$ cat src/rtl/serial_frame_rx_pkg.sv
// Shared definitions for the framed serial receiver: FSM state encodings.
package serial_frame_rx_pkg;

    localparam logic [1:0] ST_IDLE = 2'd0;   // line idle, waiting for a start bit
    localparam logic [1:0] ST_DATA = 2'd1;   // collecting data bits
    localparam logic [1:0] ST_STOP = 2'd2;   // next sampled bit is the stop bit
    // 2'd3 is unused; the FSM recovers from it to ST_IDLE.

endpackage

$ cat src/rtl/serial_frame_rx_sipo_shift.sv
// Serial-in parallel-out shift register. After WIDTH shifts the first bit
// shifted in sits at q[0] (LSB_FIRST=1) or at q[WIDTH-1] (LSB_FIRST=0).
module sipo_shift #(
    parameter int WIDTH     = 8,
    parameter bit LSB_FIRST = 1'b1
) (
    input  logic             clk,
    input  logic             clr,
    input  logic             shift_en,
    input  logic             si,
    output logic [WIDTH-1:0] q
);

    logic [WIDTH-1:0] r_q;
    logic [WIDTH-1:0] w_q_next;

    generate
        if (LSB_FIRST) begin : g_lsb_first
            // New bits enter at the top and walk down, so the oldest ends at bit 0.
            assign w_q_next = {si, r_q[WIDTH-1:1]};
        end else begin : g_msb_first
            // New bits enter at the bottom and walk up, so the oldest ends at the top.
            assign w_q_next = {r_q[WIDTH-2:0], si};
        end
    endgenerate

    // Shift on enabled edges, clear on reset.
    always_ff @(posedge clk) begin
        if (clr) begin
            r_q <= '0;
        end else if (shift_en) begin
            r_q <= w_q_next;
        end
    end

    assign q = r_q;

endmodule

$ cat src/rtl/serial_frame_rx.sv
// Framed serial receiver: start bit (0), WIDTH data bits, stop bit (1), timed
// by an external bit_en strobe. Good words appear on po with a one-clock
// po_valid; a low stop bit gives a one-clock frame_err and po is kept.
module serial_frame_rx
    import serial_frame_rx_pkg::*;
#(
    parameter int WIDTH     = 8,
    parameter bit LSB_FIRST = 1'b1
) (
    input  logic             clk,
    input  logic             clr,
    input  logic             bit_en,
    input  logic             si,
    output logic [WIDTH-1:0] po,
    output logic             po_valid,
    output logic             frame_err,
    output logic             busy
);

    localparam int              CW       = $clog2(WIDTH + 1);
    localparam logic [CW-1:0]   CNT_LAST = CW'(WIDTH - 1);

    logic [1:0]       r_state;
    logic [1:0]       w_state_next;
    logic [CW-1:0]    r_cnt;
    logic [CW-1:0]    w_cnt_next;
    logic [WIDTH-1:0] r_po;
    logic             r_po_valid;
    logic             r_frame_err;
    logic             r_busy;
    logic [WIDTH-1:0] w_shift_q;
    logic             w_shift_en;
    logic             w_load_po;
    logic             w_set_err;
    logic             w_busy_next;

    sipo_shift #(
        .WIDTH    (WIDTH),
        .LSB_FIRST(LSB_FIRST)
    ) u_sipo (
        .clk     (clk),
        .clr     (clr),
        .shift_en(w_shift_en),
        .si      (si),
        .q       (w_shift_q)
    );

    // State and bit counter registers.
    always_ff @(posedge clk) begin
        if (clr) begin
            r_state <= ST_IDLE;
            r_cnt   <= '0;
        end else begin
            r_state <= w_state_next;
            r_cnt   <= w_cnt_next;
        end
    end

    // Next-state and counter logic; only bit_en edges advance a frame.
    always_comb begin
        w_state_next = r_state;
        w_cnt_next   = r_cnt;
        case (r_state)
            ST_IDLE: begin
                if (bit_en && !si) begin
                    w_state_next = ST_DATA;
                    w_cnt_next   = '0;
                end
            end
            ST_DATA: begin
                if (bit_en) begin
                    // Counter reaches WIDTH at most, so it never wraps.
                    w_cnt_next = r_cnt + CW'(1);
                    if (r_cnt == CNT_LAST) begin
                        w_state_next = ST_STOP;
                    end
                end
            end
            ST_STOP: begin
                if (bit_en) begin
                    w_state_next = ST_IDLE;
                end
            end
            default: begin
                w_state_next = ST_IDLE;
            end
        endcase
    end

    // Output decode: shift enable, word load, error strobe and next busy level.
    always_comb begin
        w_shift_en  = bit_en && (r_state == ST_DATA);
        w_load_po   = bit_en && (r_state == ST_STOP) && si;
        w_set_err   = bit_en && (r_state == ST_STOP) && !si;
        w_busy_next = (w_state_next == ST_DATA) || (w_state_next == ST_STOP);
    end

    // Registered outputs; strobes are recomputed every clock so they last one cycle.
    always_ff @(posedge clk) begin
        if (clr) begin
            r_po        <= '0;
            r_po_valid  <= 1'b0;
            r_frame_err <= 1'b0;
            r_busy      <= 1'b0;
        end else begin
            r_po_valid  <= w_load_po;
            r_frame_err <= w_set_err;
            r_busy      <= w_busy_next;
            if (w_load_po) begin
                r_po <= w_shift_q;
            end
        end
    end

    assign po        = r_po;
    assign po_valid  = r_po_valid;
    assign frame_err = r_frame_err;
    assign busy      = r_busy;

endmodule

$ cat config.mk
export PLATFORM = ihp-sg13g2
export DESIGN_NAME = serial_frame_rx
export DESIGN_NICKNAME = d
export VERILOG_FILES = /design/src/rtl/serial_frame_rx_pkg.sv /design/src/rtl/serial_frame_rx_sipo_shift.sv /design/src/rtl/serial_frame_rx.sv
export SDC_FILE = /design/constraint.sdc
export NUM_CORES = 1
export LEC_CHECK = 0
export BUFFER_PORTS_ARGS = -buffer_cell sg13g2_buf_2
export CORE_MARGIN = 22
export CORE_UTILIZATION = 40
export CTS_CLUSTER_DIAMETER = 50
export DETAILED_ROUTE_END_ITERATION = 7
export GPL_TIMING_DRIVEN = 1
export HOLD_SLACK_MARGIN = 0.15
export MAX_ROUTING_LAYER = Metal4
export RECOVER_POWER = 100
export SYNTH_ARGS = -nofsm -noshare
export SYNTH_HDL_FRONTEND = slang
export SYNTH_SLANG_ARGS = --single-unit
$ cat constraint.sdc
create_clock -name clk -period 0.95 [get_ports clk]
set_input_delay 0.095 -clock clk [delete_from_list [all_inputs] [get_ports clk]]
set_output_delay 0.095 -clock clk [all_outputs]
set_load 0.1 [all_outputs]
Word level (Yosys, flattened, before mapping)

Index checks and enable logic that the tools add are counted.

Output and inout port bits: 11
Logic and storage cells: 33
Register bits: 25

Muxes and demuxes: 8
Reduce and logical (&&, ||, !) cells: 10
$add $sub $neg: 1
Eq/ne operators: 7

Operator list:

| operator                                             | count |
|---|---|
| two-way mux 2 bit                                    | 4 |
| two-way mux 4 bit                                    | 2 |
| one-hot mux 4 bit (2 select lines)                   | 1 |
| one-hot mux 2 bit (3 select lines)                   | 1 |
| logical AND 1 bit                                    | 5 |
| adder 4 x 1 -> 4 bit (second input constant)         | 1 |
| equality test 2 x 1 -> 1 bit (second input constant) | 2 |
| equality test 2 bit (second input constant)          | 2 |
| equality test 4 x 3 -> 1 bit (second input constant) | 1 |
| != test 2 bit (second input constant)                | 2 |
| AND reduction 3 bit                                  | 1 |
| logical NOT 2 bit                                    | 1 |
| nonzero test 2 bit                                   | 1 |
| logical NOT 1 bit                                    | 1 |
| logical OR 1 bit                                     | 1 |

Depth between registers and ports, before layout

Gate-level depths: netlist of run 1.

Word-level depth: 6
Gate-level depth with buffers: 5

Cells and area by module

From an unflattened synthesis of run 1, not the netlist that was laid out.

Cell total of the unflattened synthesis: 118
Area, all modules: 2146.4 um2

By module, submodules not included:

| module          | cells each | area each (um2) | seq. area each (um2) | times used |
|---|---|---|---|---|
| serial_frame_rx | 84         | 1520.4          | 832.8                | 1 |
| sipo_shift      | 34         | 626.0           | 391.9                | 1 |

Worst setup path after synthesis of run 1

OpenSTA, ideal clock, no wires.

Path type: reg2reg
Start point: reg r_state[0]
End point: reg r_state[1]
Slack: 121 ps
Stages on the path, launching flop included: 6
Period minus slack after synthesis: 829 ps
Path buffers: 1
Required time: 824 ps
Arrival time: 703 ps
Path through: dfrbpq_1 > nor2b_2 > and2_2 > buf_8 > nand3b_1 > a21oi_1

Word-level cells in the longest chain between the ends: 2
Elaborated cells between the ends (all ways): 4
Classes of those cells: 2 x eq/ne; 1 x mux; 1 x reduce/logical

RTL lines:

| what                                        | RTL line              | text |
|---|---|---|
| start: declaration                          | serial_frame_rx.sv:23 | `logic [1:0] r_state;` |
| start signal: assignment                    | serial_frame_rx.sv:54 | `r_state <= w_state_next;` |
| equality test 2 bit (tied with other cells) | serial_frame_rx.sv:63 | `case (r_state)` |
| one-hot mux 2 bit (3 select lines) *        | serial_frame_rx.sv:63 |  |

Mark *: on every way between the ends. The rest lies on a longest branch, timed or not.
A chain may end at the register's enable or synchronous reset.

Worst setup path after layout of run 1

Start point: in si
End point: reg r_cnt[1]

Word-level cells in the longest chain between the ends: 4

RTL lines:

| what                          | RTL line              | text |
|---|---|---|
| start: declaration            | serial_frame_rx.sv:13 | `input logic si,` |
| logical NOT 1 bit             | serial_frame_rx.sv:65 | `if (bit_en && !si) begin` |
| logical AND 1 bit             | serial_frame_rx.sv:65 |  |
| != test 2 bit (no line)       | -                     |  |
| AND reduction 3 bit (no line) | -                     |  |
| end signal: assignment        | serial_frame_rx.sv:55 | `r_cnt <= w_cnt_next;` |
| end: declaration              | serial_frame_rx.sv:25 | `logic [CW-1:0] r_cnt;` |

Every way passes these cells.

==> results of run 1 <==
-- timing repair --
item                                   4_1_cts  5_1_grt
resized for setup                            0        3
setup buffers                                0        1
setup endpoints to repair                    0        7
hold buffers                                 3        0
endpoints found under the hold margin        5        0
-- kinds of logic (layout without fill, tap and decap cells) --
logic type | count (synthesis) | in the layout | synth area share (%)
AO/OA/AOI/OAI | 23 | 23 | 10.3
XOR/XNOR | 2 | 2 | 1.43
buffers and inverters | 9 | 35 | 4.10
flip-flops | 25 | 25 | 60.2
other | 1 | 25 | 0.357
AND/OR/NAND/NOR | 57 | 57 | 23.6
-- flip-flops by register name, summed over array words and instances (netlist names) --
register and count:
busy 1, u_sipo.q 8, frame_err 1, po_valid 1
r_cnt 4, r_state 2, po 8
-- power groups by stage --
stage                     clock [W]  combinational [W]  sequential (W)
final                      0.000421          0.0000823         0.00144
after global routing       0.000483          0.0000932         0.00144
after CTS                  0.000441          0.0000803         0.00144
after detailed placement          0          0.0000727         0.00146
after global placement            0          0.0000732         0.00146
after floorplan                   0          0.0000453         0.00146
-- stage by stage --
| step | total power [W] | setup slack, ps |
|---|---|---|
| 6_report | 0.00194 | 34.9 |
| 5_1_grt | 0.00201 | -7.92 |
| 4_1_cts | 0.00196 | 17.2 |
| 3_5_place_dp | 0.00153 | 78.3 |
| 3_3_place_gp | 0.00153 | 99.6 |
| 2_1_floorplan | 0.00151 | 121 |
-- worst paths after layout --
| path | depth (start not counted) | end | slack (ps) | start |
|---|---|---|---|---|
| worst max register to register | 4 | po[6] | 90 | r_state[1] |
| worst min-delay path | 4 | r_state[0] | 220 | bit_en |
| worst min register to register | 2 | po[6] | 300 | po[6] |
| worst max-delay path | 6 | r_cnt[1] | 30 | si |
-- metal layers --
layer	wire [microns]	vias up
Metal2	1600	344
Metal1	-	479
Metal5	0	-
Metal4	13	0
Metal3	1330	6
-- final cells by class --
cell class,instances,area share (%)
multi-input combinational,82,29.3
tie,25,7.34
timing repair buffer,25,9.68
clock buffer,5,2.93
inverter,2,0.440
sequential,25,49.6
clock inverter,3,0.660
-- cells in the final DEF, fill, tap and decap left out, drive strengths merged --
master | netlist | routed
xor2 | 1 | 1
nor3 | 2 | 2
dfrbpq | 25 | 25
and3 | 2 | 2
a22oi | 1 | 1
o21ai | 1 | 1
buf | 7 | 27
nand2 | 34 | 34
nand3b | 3 | 3
nand2b | 4 | 4
inv | 2 | 5
nor2 | 4 | 4
xnor2 | 1 | 1
nand4 | 1 | 1
dlygate4sd3 | 0 | 3
nand3 | 2 | 2
a21oi | 21 | 21
nor4 | 1 | 1
nor2b | 2 | 2
and2 | 2 | 2
tiehi | 1 | 25
-- worst register-to-register path, stage by stage (launching register included) --
cell             delay [ps]
sg13g2_dfrbpq_1         240
sg13g2_nor2b_2          150
sg13g2_and3_2           210
sg13g2_nand2_1           80
sg13g2_a21oi_1           60
==> results.py, run 1 <==
metrics = {
    "timing": {
        "report.final.hold_viol_count": 0,
        "fanout_violations": 0,
        "setup_total_negative_slack_ps": 0,
        "timing.max_slew.rel_slack_pct": 82.9,
        "report.final.slew_viol_count": 0,
        "setup-violations-final": 0,
        "max_clock_freq_mhz": 1090,
        "final_period_minus_worst_setup_slack_ps": 915,
        "fin_worst_skew_ps": 6.60,
        "final.period_utilization_pct": 96.3,
        "whs_ps": 222,
        "max_slew.worst_pin.slew_ps": 429,
        "rsz0062_at_grt": "yes",
    },
    "flow_run": {
        "max_cap_violations": 0,
    },
    "synth": {
        "synth_area_leader_cell": "sg13g2_dfrbpq_1",
        "yosys-top-cells-area": "sg13g2_dfrbpq_1 60%, sg13g2_nand2_1 12%, sg13g2_a21oi_1 9.4%",
        "synth_area_per_cell_sq_um": 17.4,
        "postSynthRegisterBits": 25,
        "yosys.cell_types.count": 23,
        "netlist_instances": 117,
        "synthMostInstantiatedCell": "sg13g2_nand2_1",
        "synth.yosys.warnings": 1,
        "netlist_top_cells_count": "34 x sg13g2_nand2_1, 25 x sg13g2_dfrbpq_1, 21 x sg13g2_a21oi_1",
        "synth_flop_cell": "sg13g2_dfrbpq_1",
        "synthDominantCellAreaShare_pct": 60.2,
        "syn-cell-area_sq_um": 2030,
        "seq_area_frac_synth_pct": 60.2,
    },
    "final_layout": {
        "multiInputGateArea_sq_um": 726,
        "sequential_cell_area_sq_um": 1230,
        "final_cells": 167,
        "area_delta_synth_final_pct": 21.6,
        "antenna_cells_inserted": 0,
        "layout-drive-gt1-share_pct": 10.2,
        "nets": 170,
        "fin_area_sq_um": 2470,
        "final_core_utilization_pct": 51.2,
        "fillerInstances": 281,
    },
    "route": {
        "drt_iter0_markers": 24,
        "wl_mm": 2.94,
        "drc": 0,
        "detail_route.wl_per_cell_microns": 17.6,
        "detail_route.vias_per_cell": 4.96,
        "total_number_of_vias": 829,
        "drt_first_pass_iters": 4,
        "ant_nets": 0,
    },
    "power": {
        "clkPwrFrac_pct": 21.7,
        "p_sw_w": 0.000275,
        "combPwrFrac_pct": 4.2,
        "proportion_of_power_drawn_by_flip_flops_and_latches_pct": 74.1,
        "power_per_cell_area_nw_per_um2": 785,
        "p_int_w": 0.00167,
        "worst_ir_drop_vdd_mv": 6.52,
        "power.static_leakage_nw": 157,
        "switching_share_pct": 14.2,
    },
    "critical_path": {
        "critical_path.max_stage_delay_ps": 360,
        "critical_path.startpoint_type": "primary input",
        "timing.critical_path.to_type": "flop",
        "slowest_stage": "sg13g2_dlygate4sd3_1",
        "worstPathArrival_ps": 980,
        "worstPathMaxFanout": 5,
        "cpLargestDelayFamily": "buffers and inverters",
        "required_ps": 1010,
        "worst-setup-path-type": "primary input to flop",
        "crit_chain": "dlygate4sd3_1 > buf_2 > nand2b_1 > nand4_1 > xor2_1 > nor3_1",
        "crit_buf_inv": 2,
    },
    "hold_path": {
        "worstHoldPathType": "primary input to flop",
    },
    "floorplanning": {
        "die_height_microns": 115,
        "core.rowCount": 18,
        "ios": 15,
        "tapCellCount": 0,
        "floorplan.core_area_sq_um": 4830,
        "design.die.area_sq_um": 13300,
        "initial_core_util_pct": 42.1,
        "dieWidth_microns": 115,
    },
    "clocking": {
        "clock_tree.htree_level_count": 2,
        "insertion_delay_ps": 190,
        "clk_root_buffer_cell": "sg13g2_buf_4",
        "cts.path.max_buffers": 2,
        "clock_sinks": 25,
        "clock_tree_from_tritoncts": "done",
        "clkSlewWorstSetupHoldPaths_ps": 50,
        "cts_buffers": 5,
    },
    "placement": {
        "place.gp.congestion": 0.612,
        "buffers_added_on_ports": 14,
        "dpl-instance-area_sq_um": 2340,
        "placed_cells": 155,
        "dp.final_hpwl_mm": 2.33,
    },
    "grt": {
        "globalRoute.busiestLayer": "Metal2",
        "groute.layer.metal4.usage_pct": 0,
        "global_route_wire_length_before_repair_mm": 4.95,
        "global_route.usage.total_pct": 4.67,
        "globalRouteOverflowTotal": 0,
        "pin_count_of_the_biggest_net_entering_global_routing": 9,
        "antenna_found_initial": 0,
        "number_of_global_route_vias_before_repair": 892,
        "grt.metal2_usage_pct": 8.05,
        "gr-usage-metal3_pct": 5.64,
    },
    "run_status": {
        "outcome": "finished clean",
    },
}
No activity file was read; power rests on OpenSTA's default activity.
==> run 2: changes to the inputs <==
Settings changed: CORE_ASPECT_RATIO set to 0.75, SYNTH_HIERARCHICAL set to 1.
==> run 2 against run 1 <==
  * Die area increased by 3.9%
  * Via count grew 8.6%
  * Combinational power is 5.7% higher
  * Worst hold slack lost 32 ps
  * Sequential cell count is the same
  * Clock skew fell by 1.8 ps
  * Sequential power hardly changed
  * Total power is 0.10% higher
  * Clock power about the same
  * Global-route usage grew 0.70 points
  * Critical path type unchanged
==> results.py, run 2 <==
metrics = {
    "power": {
        "proportion_of_power_drawn_by_flip_flops_and_latches_pct": 73.8,
        "power.static_leakage_nw": 164,
        "clkPwrFrac_pct": 21.8,
        "p_sw_w": 0.000279,
        "power_per_cell_area_nw_per_um2": 757,
        "power.total_w": 0.00194,
        "p_int_w": 0.00166,
        "combPwrFrac_pct": 4.5,
        "switching_share_pct": 14.4,
        "worst_ir_drop_vdd_mv": 2.80,
    },
    "grt": {
        "global_route_wire_length_before_repair_mm": 5.72,
        "globalRouteOverflowTotal": 0,
        "global_route.usage.total_pct": 5.37,
        "pin_count_of_the_biggest_net_entering_global_routing": 9,
        "antenna_found_initial": 0,
        "number_of_global_route_vias_before_repair": 939,
    },
    "critical_path": {
        "timing.critical_path.to_type": "flop",
        "r2r.worst_path.cells": 6,
        "ff2ff_setup_slack_ps": 90,
        "worst-setup-path-type": "primary input to flop",
        "required_ps": 1030,
        "worstPathMaxFanout": 5,
        "worstPathArrival_ps": 960,
        "critical_path.startpoint_type": "primary input",
        "reg2reg_from": "r_state[0]",
        "crit_path_start": "si",
        "crit-reg2reg-capture": "po[7]",
    },
    "clocking": {
        "clock_sinks": 25,
        "clkSlewWorstSetupHoldPaths_ps": 40,
        "clock_tree.htree_level_count": 2,
        "cts_buffers": 5,
        "cts.path.max_buffers": 2,
        "insertion_delay_ps": 190,
        "clk_root_buffer_cell": "sg13g2_buf_4",
        "clock_tree_from_tritoncts": "done",
    },
    "floorplanning": {
        "design.die.area_sq_um": 13800,
        "floorplan.core_area_sq_um": 5110,
        "tapCellCount": 0,
        "ios": 15,
        "die_height_microns": 107,
        "initial_core_util_pct": 42.0,
        "dieWidth_microns": 129,
        "core.rowCount": 16,
    },
    "synth": {
        "postSynthRegisterBits": 25,
        "synth_area_per_cell_sq_um": 18.2,
        "yosys-top-cells-area": "sg13g2_dfrbpq_1 57%, sg13g2_nand2_1 6.1%, sg13g2_nand2b_1 5.5%",
        "syn-cell-area_sq_um": 2150,
        "synthDominantCellAreaShare_pct": 57.1,
        "yosys.cell_types.count": 23,
        "netlist_top_cells_count": "25 x sg13g2_dfrbpq_1, 18 x sg13g2_nand2_1, 13 x sg13g2_nand2b_1",
        "synthMostInstantiatedCell": "sg13g2_dfrbpq_1",
        "synth_flop_cell": "sg13g2_dfrbpq_1",
        "synth_area_leader_cell": "sg13g2_dfrbpq_1",
        "seq_area_frac_synth_pct": 57.1,
        "synth.yosys.warnings": 4,
        "netlist_instances": 118,
    },
    "route": {
        "drt_iter0_markers": 39,
        "detail_route.wl_per_cell_microns": 19.3,
        "detail_route.vias_per_cell": 5.23,
        "dr_wl_metal3_mm": 1.55,
        "ant_nets": 0,
        "total_number_of_vias": 900,
        "dr_wl_metal4_microns": 39,
        "drt_first_pass_iters": 4,
        "wl_mm": 3.33,
        "drc": 0,
        "drt-metal2-wl_mm": 1.74,
    },
    "flow_run": {
        "max_cap_violations": 0,
    },
    "timing": {
        "report.final.slew_viol_count": 0,
        "whs_ps": 190,
        "final.period_utilization_pct": 92.8,
        "setup_total_negative_slack_ps": 0,
        "fin_worst_skew_ps": 4.79,
        "setup-violations-final": 0,
        "max_slew.worst_pin.slew_ps": 428,
        "final_period_minus_worst_setup_slack_ps": 882,
        "rsz0062_at_grt": "no",
        "fanout_violations": 0,
        "report.final.hold_viol_count": 0,
        "max_clock_freq_mhz": 1130,
        "timing.max_slew.rel_slack_pct": 82.9,
        "slack_of_the_critical_path_ps": 68.0,
    },
    "placement": {
        "post-place-ws_ps": 39.2,
        "place.gp.congestion": 0.553,
        "buffers_added_on_ports": 14,
        "dp.final_hpwl_mm": 2.67,
    },
    "hold_path": {
        "min_delay_worst_endpoint": "r_state[1]",
        "min-delay-start": "bit_en",
        "worstHoldPathType": "primary input to flop",
        "worstHoldPathCells": 3,
    },
    "final_layout": {
        "area_delta_synth_final_pct": 19.6,
        "antenna_cells_inserted": 0,
        "layout.cells.most_common_list": "25 x sg13g2_dfrbpq_1, 25 x sg13g2_tiehi, 21 x sg13g2_buf_1, 18 x sg13g2_nand2_1",
        "fillerInstances": 316,
        "layout-drive-gt1-share_pct": 16.3,
        "nets": 175,
        "multiInputGateArea_sq_um": 826,
        "final_core_utilization_pct": 50.2,
        "sequential_cell_area_sq_um": 1220,
    },
    "run_status": {
        "outcome": "finished clean",
    },
}
==> run 2: cell count changes after synthesis, moves of 4 or more <==
cell,previous run,this run
sg13g2_nand2_1,34,18
sg13g2_a21oi_2,0,8
sg13g2_nand2_2,0,8
sg13g2_nand2b_1,4,13
sg13g2_a21oi_1,21,12
sg13g2_and2_1,1,5
==> run 2: worst max path at each step <==
stage / to / slack [ps] / cells past startpoint
floorplan: u_sipo/q[6] / 90 / 5
global placement: u_sipo/q[6] / 50 / 5
detailed placement: u_sipo/q[0] / 40 / 5
CTS: u_sipo/q[0] / 30 / 5
global route: po[7] / 10 / 5
finish: r_cnt[0] / 70 / 6
==> run 2: metrics by stage <==
step           std cells  area [sq um]
5_1_grt              172          2570
3_5_place_dp         161          2460
2_1_floorplan        141          2310
4_1_cts              171          2580
3_3_place_gp         161          2460
6_report             172          2570
==> run 2: cell families after synthesis <==
family / Yosys count / share of synthesized area (%)
muxes: 1 / 0.845
AOI/OAI and AO/OA: 25 / 12.7
other: 2 / 0.676
DFF: 25 / 57.1
buffers and inverters: 6 / 3.80
and+or+nand+nor: 59 / 24.9
==> run 2: area by class of cell <==
type                       count  area share (%)
sequential                    25            47.7
clock buffer                   5            2.83
clock inverter                 3           0.636
tie                           25            7.07
multi-input combinational     85            32.2
inverter                       2           0.424
timing repair buffer          27            9.19
==> run 2: routing by layer <==
metal   up-vias  GRT usage, %  part of all wire [%]
Metal5        -             -                     0
Metal4        0             0                   1.2
Metal3        6          5.98                    47
Metal2      403          9.93                    52
Metal1      491             -                     -
==> run 2: power by group through the flow <==
stage	clock network (W)	logic [W]	registers, W
after floorplan	0	0.0000445	0.00146
after global placement	0	0.0000780	0.00145
after detailed placement	0	0.0000791	0.00145
after CTS	0.000440	0.0000843	0.00143
after global routing	0.000468	0.0000971	0.00143
final	0.000423	0.0000870	0.00143
==> run 2: critical path, stage by stage <==
cell	delay, ps
sg13g2_dlygate4sd3_1	360
sg13g2_buf_1	110
sg13g2_nand2b_1	60
sg13g2_nand2b_1	120
sg13g2_mux2_1	150
sg13g2_and2_1	80
==> run 2: timing repair <==
action                                 in CTS  in global routing
setup endpoints to repair                   0                  7
endpoints found under the hold margin       4                  0
hold buffers                                2                  0
setup buffers                               0                  1
gates resized for setup                     0                  3
